==> config.mk <==
export PLATFORM = ihp-sg13g2
export DESIGN_NAME = depacketizer_vc_sched_flat
export DESIGN_NICKNAME = d
export VERILOG_FILES = /design/src/rtl/lynx_flit_pkg.sv /design/src/rtl/depacketizer_vc_sched_if.sv /design/src/rtl/rr_arbiter.sv /design/src/rtl/depacketizer_vc_sched.sv /design/src/flat_wrapper.sv
export SDC_FILE = /design/constraint.sdc
export NUM_CORES = 1
export LEC_CHECK = 0
export BUFFER_PORTS_ARGS = -buffer_cell sg13g2_buf_2
export CAP_MARGIN = 10
export CORE_UTILIZATION = 40
export CTS_CLUSTER_SIZE = 6
export DETAILED_ROUTE_END_ITERATION = 16
export PLACE_DENSITY_LB_ADDON = 0.08
export SYNTH_ARGS = -nofsm -noshare
export SYNTH_HDL_FRONTEND = slang
export SYNTH_SLANG_ARGS = --single-unit
==> constraint.sdc <==
create_clock -name clk -period 2.6 [get_ports clk]
set_input_delay 0.52 -clock clk [delete_from_list [all_inputs] [get_ports clk]]
set_output_delay 0.52 -clock clk [all_outputs]
set_load 0.005 [all_outputs]
==> src/rtl/lynx_flit_pkg.sv <==
// Shared flit definitions for the lynx NoC: field bit positions and scheduler state encoding.
package lynx_flit_pkg;

  typedef enum logic {IDLE, LOCKED} sched_state_t;

  function automatic int unsigned valid_bit(input int unsigned w);
    return w - 1;
  endfunction

  function automatic int unsigned head_bit(input int unsigned w);
    return w - 2;
  endfunction

  function automatic int unsigned tail_bit(input int unsigned w);
    return w - 3;
  endfunction

  // Lowest bit of the VC id field; dest sits directly below it.
  function automatic int unsigned vc_lsb(input int unsigned w, input int unsigned vcw);
    return w - 3 - vcw;
  endfunction

  function automatic int unsigned dest_lsb(input int unsigned w, input int unsigned vcw,
                                           input int unsigned aw);
    return w - 3 - vcw - aw;
  endfunction

endpackage

==> src/rtl/depacketizer_vc_sched_if.sv <==
// Flit bus between router VC buffers, the VC scheduler and the depacketizer input.
interface depacketizer_vc_sched_if #(
  parameter int unsigned WIDTH_PKT = 36,
  parameter int unsigned NUM_VC    = 2
);
  logic [NUM_VC*WIDTH_PKT-1:0] vc_data_in;
  logic [NUM_VC-1:0]           vc_ready_out;
  logic [WIDTH_PKT-1:0]        pkt_out;
  logic                        pkt_ready_in;

  modport master (
    input  vc_data_in,
    input  pkt_ready_in,
    output vc_ready_out,
    output pkt_out
  );

  modport slave (
    output vc_data_in,
    output pkt_ready_in,
    input  vc_ready_out,
    input  pkt_out
  );
endinterface

==> src/rtl/rr_arbiter.sv <==
// Combinational round-robin arbiter: first requester at or after ptr, wrapping modulo NUM_VC.
module rr_arbiter #(
  parameter int unsigned NUM_VC = 2
) (
  input  logic [NUM_VC-1:0]         req,
  input  logic [$clog2(NUM_VC)-1:0] ptr,
  output logic [NUM_VC-1:0]         grant,
  output logic [$clog2(NUM_VC)-1:0] idx,
  output logic                      any_grant
);
  localparam int unsigned IDX_W = $clog2(NUM_VC);

  int unsigned pos;

  always_comb begin
    any_grant = 1'b0;
    idx       = '0;
    pos       = 0;
    for (int unsigned k = 0; k < NUM_VC; k++) begin
      pos = (32'(ptr) + k) % NUM_VC;
      if (!any_grant && req[IDX_W'(pos)]) begin
        any_grant = 1'b1;
        idx       = IDX_W'(pos);
      end
    end
    grant = any_grant ? (NUM_VC'(1) << idx) : '0;
  end

endmodule

==> src/rtl/depacketizer_vc_sched.sv <==
// Packet-atomic round-robin scheduler sharing one depacketizer between NUM_VC router VCs.
// A VC is granted on a head flit and keeps the lock until its tail flit transfers.
module depacketizer_vc_sched
  import lynx_flit_pkg::*;
#(
  parameter int unsigned WIDTH_PKT        = 36,
  parameter int unsigned VC_ADDRESS_WIDTH = 1,
  parameter int unsigned ADDRESS_WIDTH    = 4,
  parameter int unsigned NUM_VC           = 2,
  parameter int unsigned CNT_WIDTH        = 16
) (
  input  logic                        clk,
  input  logic                        rst_n,
  depacketizer_vc_sched_if.master     bus,
  output logic [$clog2(NUM_VC)-1:0]   grant_vc,
  output logic                        busy,
  output logic [CNT_WIDTH-1:0]        pkt_count,
  output logic                        proto_err
);
  localparam int unsigned IDX_W = $clog2(NUM_VC);
  localparam int unsigned VB    = valid_bit(WIDTH_PKT);
  localparam int unsigned HB    = head_bit(WIDTH_PKT);
  localparam int unsigned TB    = tail_bit(WIDTH_PKT);

  if (NUM_VC < 2 || NUM_VC > 8) begin : g_bad_num_vc
    $error("depacketizer_vc_sched: NUM_VC must be in 2..8");
  end
  if (WIDTH_PKT < 3 + VC_ADDRESS_WIDTH + ADDRESS_WIDTH) begin : g_bad_width
    $error("depacketizer_vc_sched: WIDTH_PKT too small for header fields");
  end

  sched_state_t           state_q, state_d;
  logic [IDX_W-1:0]       grant_q, grant_d;
  logic [IDX_W-1:0]       rr_ptr_q, rr_ptr_d;
  logic [CNT_WIDTH-1:0]   cnt_q, cnt_d;
  logic                   err_q, err_d;
  logic                   first_q, first_d;
  logic [WIDTH_PKT-1:0]   pkt_q, pkt_d;

  logic [WIDTH_PKT-1:0]   vc_flit [NUM_VC];
  logic [NUM_VC-1:0]      head_req;
  logic [NUM_VC-1:0]      bad_req;
  logic [NUM_VC-1:0]      vc_ready_c;
  logic [WIDTH_PKT-1:0]   sel_flit;
  logic                   adv;
  logic                   xfer;

  logic [NUM_VC-1:0]      arb_grant;
  logic [IDX_W-1:0]       arb_idx;
  logic                   arb_any;
  logic                   unused_arb_grant;

  // Per-VC flit slices and eligibility: heads may be granted, orphan bodies are errors.
  for (genvar i = 0; i < NUM_VC; i++) begin : g_vc
    assign vc_flit[i]  = bus.vc_data_in[i*WIDTH_PKT +: WIDTH_PKT];
    assign head_req[i] = vc_flit[i][VB] &  vc_flit[i][HB];
    assign bad_req[i]  = vc_flit[i][VB] & ~vc_flit[i][HB];
  end

  rr_arbiter #(.NUM_VC(NUM_VC)) u_arb (
    .req       (head_req),
    .ptr       (rr_ptr_q),
    .grant     (arb_grant),
    .idx       (arb_idx),
    .any_grant (arb_any)
  );

  assign unused_arb_grant = ^arb_grant;

  assign adv      = ~pkt_q[VB] | bus.pkt_ready_in;
  assign sel_flit = vc_flit[grant_q];

  // Next-state, transfer and output-stage logic.
  always_comb begin
    state_d    = state_q;
    grant_d    = grant_q;
    rr_ptr_d   = rr_ptr_q;
    cnt_d      = cnt_q;
    err_d      = err_q;
    first_d    = first_q;
    pkt_d      = pkt_q;
    vc_ready_c = '0;
    xfer       = 1'b0;

    case (state_q)
      IDLE: begin
        if (|bad_req) err_d = 1'b1;
        if (arb_any) begin
          grant_d = arb_idx;
          first_d = 1'b1;
          state_d = LOCKED;
        end
      end
      LOCKED: begin
        vc_ready_c[grant_q] = adv;
        xfer = adv & sel_flit[VB];
        if (xfer) begin
          first_d = 1'b0;
          if (sel_flit[HB] && !first_q) err_d = 1'b1;
          if (sel_flit[TB]) begin
            state_d  = IDLE;
            rr_ptr_d = (grant_q == IDX_W'(NUM_VC - 1)) ? '0 : grant_q + IDX_W'(1);
            cnt_d    = cnt_q + CNT_WIDTH'(1);
          end
        end
      end
      default: state_d = IDLE;
    endcase

    // Output register advances whenever it is empty or being drained.
    if (adv) pkt_d = xfer ? sel_flit : '0;
  end

  always_ff @(posedge clk or negedge rst_n) begin
    if (!rst_n) begin
      state_q  <= IDLE;
      grant_q  <= '0;
      rr_ptr_q <= '0;
      cnt_q    <= '0;
      err_q    <= 1'b0;
      first_q  <= 1'b0;
      pkt_q    <= '0;
    end else begin
      state_q  <= state_d;
      grant_q  <= grant_d;
      rr_ptr_q <= rr_ptr_d;
      cnt_q    <= cnt_d;
      err_q    <= err_d;
      first_q  <= first_d;
      pkt_q    <= pkt_d;
    end
  end

  assign bus.vc_ready_out = vc_ready_c;
  assign bus.pkt_out      = pkt_q;
  assign grant_vc         = grant_q;
  assign busy             = (state_q == LOCKED);
  assign pkt_count        = cnt_q;
  assign proto_err        = err_q;

endmodule

==> src/flat_wrapper.sv <==
// flat-port wrapper written by rule: the top's interface ports become plain ports
module depacketizer_vc_sched_flat import lynx_flit_pkg::*;
#(
  parameter int unsigned WIDTH_PKT        = 36,
  parameter int unsigned VC_ADDRESS_WIDTH = 1,
  parameter int unsigned ADDRESS_WIDTH    = 4,
  parameter int unsigned NUM_VC           = 2,
  parameter int unsigned CNT_WIDTH        = 16
)
  (clk, rst_n, grant_vc, busy, pkt_count, proto_err, bus_vc_data_in, bus_pkt_ready_in, bus_vc_ready_out, bus_pkt_out);
  depacketizer_vc_sched_if #(.WIDTH_PKT(WIDTH_PKT), .NUM_VC(NUM_VC)) bus_i ();
  input  logic clk;
  input  logic rst_n;
  output logic [$clog2(NUM_VC)-1:0] grant_vc;
  output logic busy;
  output logic [CNT_WIDTH-1:0] pkt_count;
  output logic proto_err;
  input wire logic [$bits(bus_i.vc_data_in)-1:0] bus_vc_data_in;
  input wire logic [$bits(bus_i.pkt_ready_in)-1:0] bus_pkt_ready_in;
  output wire logic [$bits(bus_i.vc_ready_out)-1:0] bus_vc_ready_out;
  output wire logic [$bits(bus_i.pkt_out)-1:0] bus_pkt_out;
  assign bus_i.vc_data_in = bus_vc_data_in;
  assign bus_i.pkt_ready_in = bus_pkt_ready_in;
  assign bus_vc_ready_out = bus_i.vc_ready_out;
  assign bus_pkt_out = bus_i.pkt_out;
  depacketizer_vc_sched #(.WIDTH_PKT(WIDTH_PKT), .VC_ADDRESS_WIDTH(VC_ADDRESS_WIDTH), .ADDRESS_WIDTH(ADDRESS_WIDTH), .NUM_VC(NUM_VC), .CNT_WIDTH(CNT_WIDTH)) u_core (.clk(clk), .rst_n(rst_n), .bus(bus_i), .grant_vc(grant_vc), .busy(busy), .pkt_count(pkt_count), .proto_err(proto_err));
endmodule
Yosys cells after proc, flatten, opt, wreduce, memory -nomap -nowiden --
Cells that the tools add are included.
Cells by class: $add $sub $neg 3, order comparisons 5, equal/unequal tests 4, multiplexer cells 28, bitwise gates (word level) 12, reductions and logical operators 10
Operators with widths (number):
- $mux W36 | 4
- $mux W1 | 19
- $add A16 B1 Y16 const B | 1
- $lt A1 B2 Y1 const B | 3
- $pmux W1 S2 | 3
- $reduce_and A3 Y1 | 2
- $and A1 B1 Y1 | 5
- $ne A2 B1 Y1 const B | 2
- $ne A2 B2 Y1 const B | 2
- $not A1 Y1 | 4
- $reduce_and A2 Y1 | 2
- $logic_and A1 B1 Y1 | 3
- $add A1 B1 Y1 const B | 2
- $and A2 B2 Y2 | 1
- $ge A2 B2 Y1 const B | 1
- $logic_not A1 Y1 | 2
- $mux W2 | 1
- $not A1 Y2 | 1
- $reduce_or A2 Y1 | 1
- $demux W1 S1 | 1
- $ge A1 B1 Y1 const B | 1
- $or A1 B1 Y1 | 1
Storage, ports and cells: register bits after elaboration 57, input port bits 75, output and inout port bits 57, word-level logic and storage cells 69

Depth between registers and ports, before layout --
Gate-level depths: netlist of the first run.
depth after elaboration 9, mapped depth 6, mapped depth without buffers 4

Modules after synthesis --
A second synthesis of the first run with hierarchy kept.
Unflattened totals: cell total of the unflattened synthesis 257, area, all modules 4933.8 um^2
Modules (own cells, without submodules):
- depacketizer_vc_sched | times used 1, cells an instance 251, area an instance 4884.9 um^2, sequential area each 2792.4 um^2
- rr_arbiter | times used 1, cells an instance 6, area an instance 49.0 um^2, sequential area each 0.0 um^2

Worst setup path before layout of the first run --
No wires, ideal clock.
path type input-to-output, start point input bus_pkt_ready_in, end point output bus_vc_ready_out[0], arrival time 929 ps, data required time 2080 ps, slack 1151 ps, stages 4, path buffers 2, cells stage by stage nor2b_1 -> buf_1 -> buf_1 -> nor3_1
On the way: longest elaborated chain between the ends 3
Ends and longest elaborated chain:
- start, declared | line flat_wrapper.sv:19 | input wire logic [$bits(bus_i.pkt_ready_in)-1:0] bus_pkt_ready_in;
- $or A1 B1 Y1 | line depacketizer_vc_sched.sv:70 | assign adv = ~pkt_q[VB] | bus.pkt_ready_in;
- $and A2 B2 Y2 (no line)
- $mux W2 | line depacketizer_vc_sched.sv:85 | case (state_q)
- end, declared | line flat_wrapper.sv:20 | output wire logic [$bits(bus_i.vc_ready_out)-1:0] bus_vc_ready_out;
No other way between the ends.

Final worst setup path of the first run --
start point register u_core.state_q (netlist: u_core.busy), end point output bus_vc_ready_out[0]
On the way: longest elaborated chain between the ends 1
Ends and longest elaborated chain:
- start, declared | line depacketizer_vc_sched.sv:32 | sched_state_t state_q, state_d;
- start signal, assigned | line depacketizer_vc_sched.sv:124 | state_q <= state_d;
- $mux W2 | line depacketizer_vc_sched.sv:85
No other way between the ends.

==> impl_metrics.env, run 1 <==
export IMPL_drt_first_pass_iters=6
export IMPL_antennaDiodeCount=0
export IMPL_cts_setup_buffers=0
export IMPL_fin_cells=411
export IMPL_grt_pass1_wl_um=16700
export IMPL_metal2_usage=0.169
export IMPL_fp_dieW_um=145
export IMPL_cts_resized=0
export IMPL_gp_congestion=0.546
export IMPL_area_growth_syn_to_layout_pct=34.1
export IMPL_cts_tree="built"
export IMPL_path_class="reg -> out"
export IMPL_dp_cells=387
export IMPL_cp_start_kind="flip-flop"
export IMPL_final_common_cell="buf_2"
export IMPL_grt_total_usage=0.0719
export IMPL_ir_worst_vdd_v=0.00519
export IMPL_io_buffers=131
export IMPL_vias=2300
export IMPL_post_drt_wl_per_cell_um=26.7
export IMPL_grtUsagemetal3=0.123
export IMPL_row_count=28
export IMPL_fmax_mhz=683
export IMPL_cts_buffers=17
export IMPL_drtAntennaViolNets=0
export IMPL_drc_errors=0
export IMPL_drtIter0Drc=75
export IMPL_start_util=0.419
export IMPL_clock_skew_ns=0.00439
export IMPL_cp_arrival_ns=0.94
export IMPL_grt_pass1_vias=2597
export IMPL_wl_metal3_um=5270
export IMPL_ctsHoldBuffers=0
export IMPL_clockPowerShare=0.221
export IMPL_final_cell_mix="131 x buf_2, 57 x dfrbpq_1, 43 x inv_1, 36 x mux2_1, 34 x a22oi_1"
export IMPL_ios=132
export IMPL_fin_crit_ns=1.46
export IMPL_p_switching_uw=771
export IMPL_outcome="finished, violations left"
export IMPL_yosysUniqueCellTypes=23
export IMPL_maxSlewHeadroom=0.906
export IMPL_grt_busiest_layer="Metal2"
export IMPL_holdCritPathClass="reg -> reg"
export IMPL_wl_um=11000
export IMPL_critPathCaptureType="output port"
export IMPL_ys_seq_elements=57
export IMPL_clock_path_buffers=2
export IMPL_h_tree_depth=4
export IMPL_core_sq_um=11600
export IMPL_dieArea_sq_um=21200
export IMPL_p_comb_frac=0.258
export IMPL_viasPerCell=5.60
export IMPL_synth_cells=244
export IMPL_nNetsFinal=481
export IMPL_path_clk_slew_ns=0.03
export IMPL_dp_hpwl_um=8880
export IMPL_routed_wl_metal4_um=236
export IMPL_die_height_um=145
export IMPL_synth_avg_cell_area_sq_um=20.0
export IMPL_cts_sinks=57
export IMPL_p_sw_frac=0.234
export IMPL_rsz0062_at_grt="no"
export IMPL_hold_viol=0
export IMPL_root_buffer="buf_4"
export IMPL_leakage_uw=0.355
export IMPL_antenna_found_initial=0
export IMPL_taps=0
export IMPL_powerDensity_nw_per_um2=504
export IMPL_grt_max_degree=17
export IMPL_setup_viol=0
export IMPL_overflow=0
export IMPL_drive_gt1_frac=0.360
export IMPL_slew_viol_final=0
export IMPL_synth_seq_area_share=0.572
export IMPL_wl_metal2_um=5450
export IMPL_clk_latency_ns=0.33
export IMPL_violations="max-fanout violations"
export IMPL_drv_fanout=1
export IMPL_power_frac_seq=0.521
export IMPL_drv_cap=0
export IMPL_final_setup_tns_ns=0
export IMPL_internal_power_uw=2530
export IMPL_synth_fp_nets=319
export IMPL_critPathMaxFanout=8
export IMPL_use_metal4=0.00174
export IMPL_period_share=0.563
export IMPL_synth_area_sq_um=4880
export IMPL_ys_warn_count=1
export IMPL_tightest_slew_ns=0.235
export IMPL_required_ns=2.08
per-layer routing:
layer,part of all wire,vias to the layer above
Metal1,-,1223
Metal4,0.021,2
Metal2,0.50,1048
Metal5,0.0017,-
Metal3,0.48,27
critical path, cell delays in order, from the launching register on:
cell and delay [ns]:
dfrbpq_1 0.26, inv_1 0.13, nor3_1 0.12, buf_2 0.10
cell usage after synthesis, drive strengths merged:
master | instances | area share
nand3 | 7 | 0.013
or2 | 1 | 0.0019
o21ai | 7 | 0.013
and4 | 2 | 0.0060
and3 | 5 | 0.013
a22oi | 34 | 0.076
and2 | 5 | 0.0093
nand4 | 6 | 0.013
nand2 | 7 | 0.010
mux2 | 36 | 0.13
xor2 | 1 | 0.0030
nand2b | 3 | 0.0056
dfrbpq | 57 | 0.57
xnor2 | 15 | 0.045
inv | 36 | 0.040
a21oi | 3 | 0.0056
nor2b | 1 | 0.0019
nor3 | 1 | 0.0019
a21o | 1 | 0.0026
nor2 | 1 | 0.0015
buf | 15 | 0.031
flip-flops by register name, indices dropped and copies added, names as in the netlist:
register,cells
u_core.rr_ptr_q,1
u_core.grant_vc,1
u_core.pkt_count,16
u_core.first_q,1
u_core.bus.pkt_out,36
u_core.busy,1
u_core.proto_err,1
per-stage QoR:
| step | setup slack (ns) | power (uW) | utilization | hold WS, ns | instance area [sq um] |
|---|---|---|---|---|---|
| after CTS | 1.13 | 3340 | 0.562 | 0.282 | 6540 |
| after global routing | 1.03 | 3490 | 0.562 | 0.307 | 6540 |
| after detailed placement | 0.957 | 2600 | 0.525 | 0.273 | 6110 |
| after global placement | 1.01 | 2600 | 0.525 | 0.270 | 6110 |
| after floorplan | 1.15 | 2210 | - | 0.259 | 4880 |
| final | 1.14 | 3300 | 0.562 | 0.276 | 6540 |
logic make-up after synthesis:
| group | after synthesis | share of synthesized area |
|---|---|---|
| xor+xnor | 16 | 0.0476 |
| compound gates | 45 | 0.0968 |
| simple gates | 39 | 0.0777 |
| flops | 57 | 0.572 |
| mux | 36 | 0.134 |
| buf+inv | 51 | 0.0714 |
power groups by stage:
stage / Clock [uW] / Sequential, uW / Combinational, uW
floorplan: 0 / 1710 / 499
global placement: 0 / 1730 / 871
detailed placement: 0 / 1730 / 874
CTS: 744 / 1720 / 874
global route: 788 / 1750 / 951
finish: 728 / 1720 / 852
worst paths after layout:
| check | start | end | slack (ns) | cells past startpoint |
|---|---|---|---|---|
| max | u_core.busy$_DFF_PN0_ | bus_vc_ready_out[0] | 1.14 | 3 |
| min | u_core.pkt_count[15]$_DFFE_PN0P_ | u_core.pkt_count[15]$_DFFE_PN0P_ | 0.28 | 1 |
| max reg2reg | u_core.grant_vc$_DFFE_PN0P_ | u_core.bus.pkt_out[0]$_DFFE_PN0P_ | 1.25 | 7 |
| min reg2reg | u_core.pkt_count[15]$_DFFE_PN0P_ | u_core.pkt_count[15]$_DFFE_PN0P_ | 0.28 | 1 |
| max in group asynchronous | rst_n | u_core.bus.pkt_out[28]$_DFFE_PN0P_ | 1.65 | 3 |
| min in group asynchronous | rst_n | u_core.bus.pkt_out[15]$_DFFE_PN0P_ | 0.43 | 1 |
layout make-up:
cell class / count / area (sq um)
multi-input cells: 136 / 1740
clock buffers: 17 / 392
inverters: 36 / 196
clock inverters: 7 / 38.1
repair buffers: 158 / 1380
flip-flops and latches: 57 / 2790
fillers: 667 / 5090
Note: power is estimated with default switching activity, not from simulation.
==> run 2, diff against run 1 <==
clock period = 1.4 ns   (was 2.6 ns; I/O delays follow)
==> run 2 against run 1 <==
  * The run still ends with max-fanout violations unresolved
  * Worst hold slack lost 0.11 ns
  * Sequential share of layout area decreased by 0.46 points
  * Final area increased by 1.1%
  * Core utilization rose by 0.61 points
  * Die area is the same
  * Clock skew increased by 0.0013 ns
  * Global-route usage hardly changed
  * Combinational power up 92%
  * Non-clock buffer count grew 6
  * Clock power rose by 85%
  * Sequential power up 85%
  * Register-to-register slack lost 1.1 ns
  * Largest cell class unchanged
  * Highest routed layer is now Metal4
==> impl_metrics.env, run 2 (synthesized netlist as in run 1, its figures left out) <==
export IMPL_fin_cells=417
export IMPL_path_class="reg -> out"
export IMPL_required_ns=1.12
export IMPL_crit_start="u_core.grant_vc$_DFFE_PN0P_"
export IMPL_rsz0062_at_grt="no"
export IMPL_cp_start_kind="flip-flop"
export IMPL_crit_top_cell="buf_2"
export IMPL_dieArea_sq_um=21200
export IMPL_violations="max-fanout violations"
export IMPL_seqCellArea_sq_um=2790
export IMPL_tightest_slew_ns=0.223
export IMPL_cpMaxStageDelayCell="dfrbpq_1"
export IMPL_multi_input_area_sq_um=1740
export IMPL_grt_max_degree=17
export IMPL_setup_viol=0
export IMPL_holdPathStages=3
export IMPL_ff2ff_path_depth=5
export IMPL_drc_errors=0
export IMPL_crit_chain="buf_2 -> nor3_1 -> buf_2"
export IMPL_clock_skew_ns=0.00570
export IMPL_total_power_uw=6170
export IMPL_drtIter0Drc=77
export IMPL_wl_um=10800
export IMPL_cts_setup_buffers=0
export IMPL_grt_pass1_wl_um=16600
export IMPL_hp_start="bus_vc_data_in[33]"
export IMPL_root_buffer="buf_4"
export IMPL_r2r_start="u_core.grant_vc$_DFFE_PN0P_"
export IMPL_fin_crit_ns=1.25
export IMPL_fp_dieW_um=145
export IMPL_ios=132
export IMPL_ir_worst_vdd_v=0.0111
export IMPL_drv_fanout=1
export IMPL_antenna_found_initial=0
export IMPL_max_stage_delay_ns=0.25
export IMPL_cts_sinks=57
export IMPL_viasPerCell=5.36
export IMPL_row_count=28
export IMPL_period_share=0.890
export IMPL_leakage_uw=0.351
export IMPL_core_sq_um=11600
export IMPL_hold_end="u_core.rr_ptr_q$_DFFE_PN0P_"
export IMPL_fin_util=0.568
export IMPL_dp_hpwl_um=8770
export IMPL_gp_congestion=0.551
export IMPL_maxSlewHeadroom=0.911
export IMPL_nFillCells=662
export IMPL_start_util=0.419
export IMPL_drt_first_pass_iters=4
export IMPL_clk_latency_ns=0.33
export IMPL_wl_metal3_um=5190
export IMPL_wl_metal2_um=5630
export IMPL_area_growth_syn_to_layout_pct=35.5
export IMPL_outcome="finished, violations left"
export IMPL_slew_viol_final=0
export IMPL_hold_viol=0
export IMPL_final_common_cell="buf_2"
export IMPL_holdCritPathClass="in -> reg"
export IMPL_antennaDiodeCount=0
export IMPL_io_buffers=131
export IMPL_r2r_end="u_core.bus.pkt_out[25]$_DFFE_PN0P_"
export IMPL_cts_tree="built"
export IMPL_critPathCaptureType="output port"
export IMPL_h_tree_depth=4
export IMPL_dp_cells=393
export IMPL_final_cell_mix="138 x buf_2, 57 x dfrbpq_1, 43 x inv_1, 36 x mux2_1, 34 x a22oi_1"
export IMPL_clock_path_buffers=2
export IMPL_path_clk_slew_ns=0.03
export IMPL_overflow=0
export IMPL_drive_gt1_frac=0.376
export IMPL_cp_arrival_ns=0.97
export IMPL_nNetsFinal=487
export IMPL_grt_pass1_vias=2487
export IMPL_fmax_mhz=802
export IMPL_vias=2236
export IMPL_cts_buffers=17
export IMPL_post_place_ws_ns=0.150
export IMPL_setup_ws_ns=0.154
export IMPL_powerDensity_nw_per_um2=933
export IMPL_routed_wl_metal4_um=14
export IMPL_taps=0
export IMPL_critPathMaxFanout=8
export IMPL_post_drt_wl_per_cell_um=26.0
export IMPL_die_height_um=145
export IMPL_drv_cap=0
export IMPL_largest_reg_flops=36
export IMPL_final_setup_tns_ns=0
export IMPL_drtAntennaViolNets=0
export IMPL_ff2ff_setup_slack_ns=0.17
export IMPL_grt_total_usage=0.0722
==> run 2: area by class of cell <==
| type | count | area share |
|---|---|---|
| sequential | 57 | 0.422 |
| multi-input combinational | 136 | 0.263 |
| timing repair buffer | 164 | 0.220 |
| clock buffer | 17 | 0.0593 |
| inverter | 36 | 0.0296 |
| clock inverter | 7 | 0.00576 |
==> run 2: timing repair <==
item                                   4_1_cts  5_1_grt
setup endpoints to repair                    0        1
endpoints found under the hold margin        0        0
gates resized for setup                      0        1
hold buffers                                 0        0
==> run 2: how the worst max path moves through the flow <==
| stage | slack, ns | cells after the start | endpoint |
|---|---|---|---|
| final | 0.15 | 3 | bus_vc_ready_out[0] |
| after global routing | 0.01 | 5 | u_core.pkt_count[14]$_DFFE_PN0P_ |
| after CTS | 0.07 | 3 | bus_vc_ready_out[0] |
| after detailed placement | 0.15 | 6 | u_core.pkt_count[9]$_DFFE_PN0P_ |
| after global placement | 0.16 | 5 | u_core.bus.pkt_out[8]$_DFFE_PN0P_ |
| after floorplan | 0.38 | 3 | bus_vc_ready_out[1] |
==> run 2: metal layers <==
metal,share of wire,global-route usage
Metal3,0.48,0.123
Metal2,0.52,0.171
Metal4,0.0013,0
Metal5,0,0
==> run 2: critical path, delay by kind of cell (launching register included) <==
family / cells / cell delay, ns
DFF: 1 / 0.25
and+or+nand+nor: 1 / 0.11
buffers and inverters: 2 / 0.27
==> run 2: through the flow <==
| step | cell area, sq um | hold slack, ns |
|---|---|---|
| global route | 6610 | 0.141 |
| finish | 6610 | 0.167 |
| floorplan | 4880 | 0.259 |
| detailed placement | 6180 | 0.277 |
| CTS | 6610 | 0.155 |
| global placement | 6180 | 0.271 |
==> run 2: report_power, final <==
part           internal, uW  switching [uW]
sequential             2960             221
clock                   873             476
combinational           897             740
==> run 3, diff against run 2 <==
CTS_CLUSTER_SIZE = 7   (was 6)
PLACE_DENSITY = 0.69   (was not set)
PLACE_DENSITY_LB_ADDON = not set   (was 0.08)
clock period = 1.6 ns   (was 1.4 ns; I/O delays follow)
==> run 3 against run 2 <==
  * The run still ends with max-fanout violations unresolved
  * Clock skew fell by 0.0019 ns
  * Highest routed layer unchanged
  * Final area increased by 0.19%
  * Critical path type unchanged
  * Combinational power shrank 11%
  * Die area unchanged
  * Non-clock buffer count did not move
  * Final cell count is the same
  * First-iteration DRC count is 27% higher
  * Total power is 12% lower
  * Core utilization up 0.11 points
  * Critical endpoint is now bus_vc_ready_out[1]
  * Critical path depth stayed put
==> impl_metrics.env, run 3 (synthesized netlist as in run 1, its figures left out) <==
export IMPL_outcome="finished, violations left"
export IMPL_violations="max-fanout violations"
export IMPL_critPathMaxFanout=8
export IMPL_setup_viol=0
export IMPL_h_tree_depth=4
export IMPL_drive_gt1_frac=0.369
export IMPL_core_sq_um=11600
export IMPL_grt_pass1_vias=2514
export IMPL_drv_fanout=1
export IMPL_fin_util=0.569
export IMPL_grt_total_usage=0.0746
export IMPL_wl_um=11100
export IMPL_drtIter0Drc=98
export IMPL_vias=2332
export IMPL_grt_pass1_wl_um=17300
export IMPL_antennaDiodeCount=0
export IMPL_ios=132
export IMPL_fin_crit_ns=1.29
export IMPL_gp_congestion=0.563
export IMPL_period_share=0.809
export IMPL_drv_cap=0
export IMPL_dieArea_sq_um=21200
export IMPL_io_buffers=131
export IMPL_cts_resized=0
export IMPL_viasPerCell=5.59
export IMPL_row_count=28
export IMPL_nFillCells=658
export IMPL_powerDensity_nw_per_um2=819
export IMPL_drc_errors=0
export IMPL_path_class="reg -> out"
export IMPL_ir_worst_vdd_v=0.00808
export IMPL_leakage_uw=0.353
export IMPL_clock_skew_ns=0.00376
export IMPL_seqCellArea_sq_um=2790
export IMPL_critPathCaptureType="output port"
export IMPL_die_height_um=145
export IMPL_fmax_mhz=773
export IMPL_largest_reg_flops=36
export IMPL_drtAntennaViolNets=0
export IMPL_tightest_slew_ns=0.260
export IMPL_cts_sinks=57
export IMPL_rsz0062_at_grt="no"
export IMPL_antenna_found_initial=0
export IMPL_fp_dieW_um=145
export IMPL_overflow=0
export IMPL_grt_max_degree=17
export IMPL_ctsHoldBuffers=0
export IMPL_nNetsFinal=487
export IMPL_maxSlewHeadroom=0.896
export IMPL_post_drt_wl_per_cell_um=26.6
export IMPL_start_util=0.419
export IMPL_required_ns=1.28
export IMPL_path_clk_slew_ns=0.03
export IMPL_hold_viol=0
export IMPL_cp_start_kind="flip-flop"
export IMPL_cts_setup_buffers=0
export IMPL_cts_tree="built"
export IMPL_multi_input_area_sq_um=1740
export IMPL_slew_viol_final=0
export IMPL_taps=0
export IMPL_final_common_cell="buf_2"
export IMPL_root_buffer="buf_4"
export IMPL_dp_hpwl_um=9060
export IMPL_cp_arrival_ns=0.97
export IMPL_final_setup_tns_ns=0
export IMPL_clk_latency_ns=0.33
export IMPL_cts_buffers=17
export IMPL_area_growth_syn_to_layout_pct=35.8
export IMPL_clock_path_buffers=2
export IMPL_holdCritPathClass="in -> reg"
export IMPL_final_cell_mix="135 x buf_2, 57 x dfrbpq_1, 43 x inv_1, 36 x mux2_1, 34 x a22oi_1"
export IMPL_drt_first_pass_iters=4
==> run 3: path summary, 6_finish.rpt <==
kind | startpoint | to | slack (ns) | depth (start not counted)
min reg2reg | u_core.pkt_count[15]$_DFFE_PN0P_ | u_core.pkt_count[15]$_DFFE_PN0P_ | 0.28 | 1
min in group asynchronous | rst_n | u_core.bus.pkt_out[2]$_DFFE_PN0P_ | 0.23 | 1
min | bus_vc_data_in[70] | u_core.grant_vc$_DFFE_PN0P_ | 0.21 | 3
max reg2reg | u_core.grant_vc$_DFFE_PN0P_ | u_core.pkt_count[14]$_DFFE_PN0P_ | 0.43 | 5
max in group asynchronous | rst_n | u_core.bus.pkt_out[14]$_DFFE_PN0P_ | 0.93 | 3
max | u_core.grant_vc$_DFFE_PN0P_ | bus_vc_ready_out[1] | 0.31 | 3
==> run 3: power breakdown <==
group	internal (uW)	total (uW)	switching, uW
Sequential	2590	2780	189
Combinational	796	1460	665
Clock	765	1190	420
Total	4150	5420	1280
==> run 3: through the flow <==
step	cells	power (uW)	hold slack, ns	worst slack [ns]	instance area [sq um]
4_1_cts	417	5490	0.199	0.284	6620
6_report	417	5420	0.215	0.306	6620
2_1_floorplan	244	3590	0.259	0.543	4880
5_1_grt	417	5720	0.199	0.187	6620
3_3_place_gp	393	4250	0.272	0.316	6190
3_5_place_dp	393	4290	0.276	0.289	6190
==> run 3: area by class of cell <==
type                            count  share of cell area
Sequential cell                    57               0.422
Multi-Input combinational cell    136               0.262
Timing Repair Buffer              164               0.222
Clock buffer                       17              0.0592
Inverter                           36              0.0296
Clock inverter                      7             0.00575
==> run 3: worst max-delay path, stage by stage, from the launching register on <==
cell      delay [ns]
dfrbpq_1        0.22
buf_2           0.18
and3_1          0.15
buf_2           0.09
==> run 3: routing by layer <==
layer / track usage / vias up / wire (um)
Metal1: - / 1234 / -
Metal2: 0.201 / 1059 / 6200
Metal3: 0.109 / 39 / 4630
Metal4: 0 / 0 / 276
Metal5: 0 / - / 0
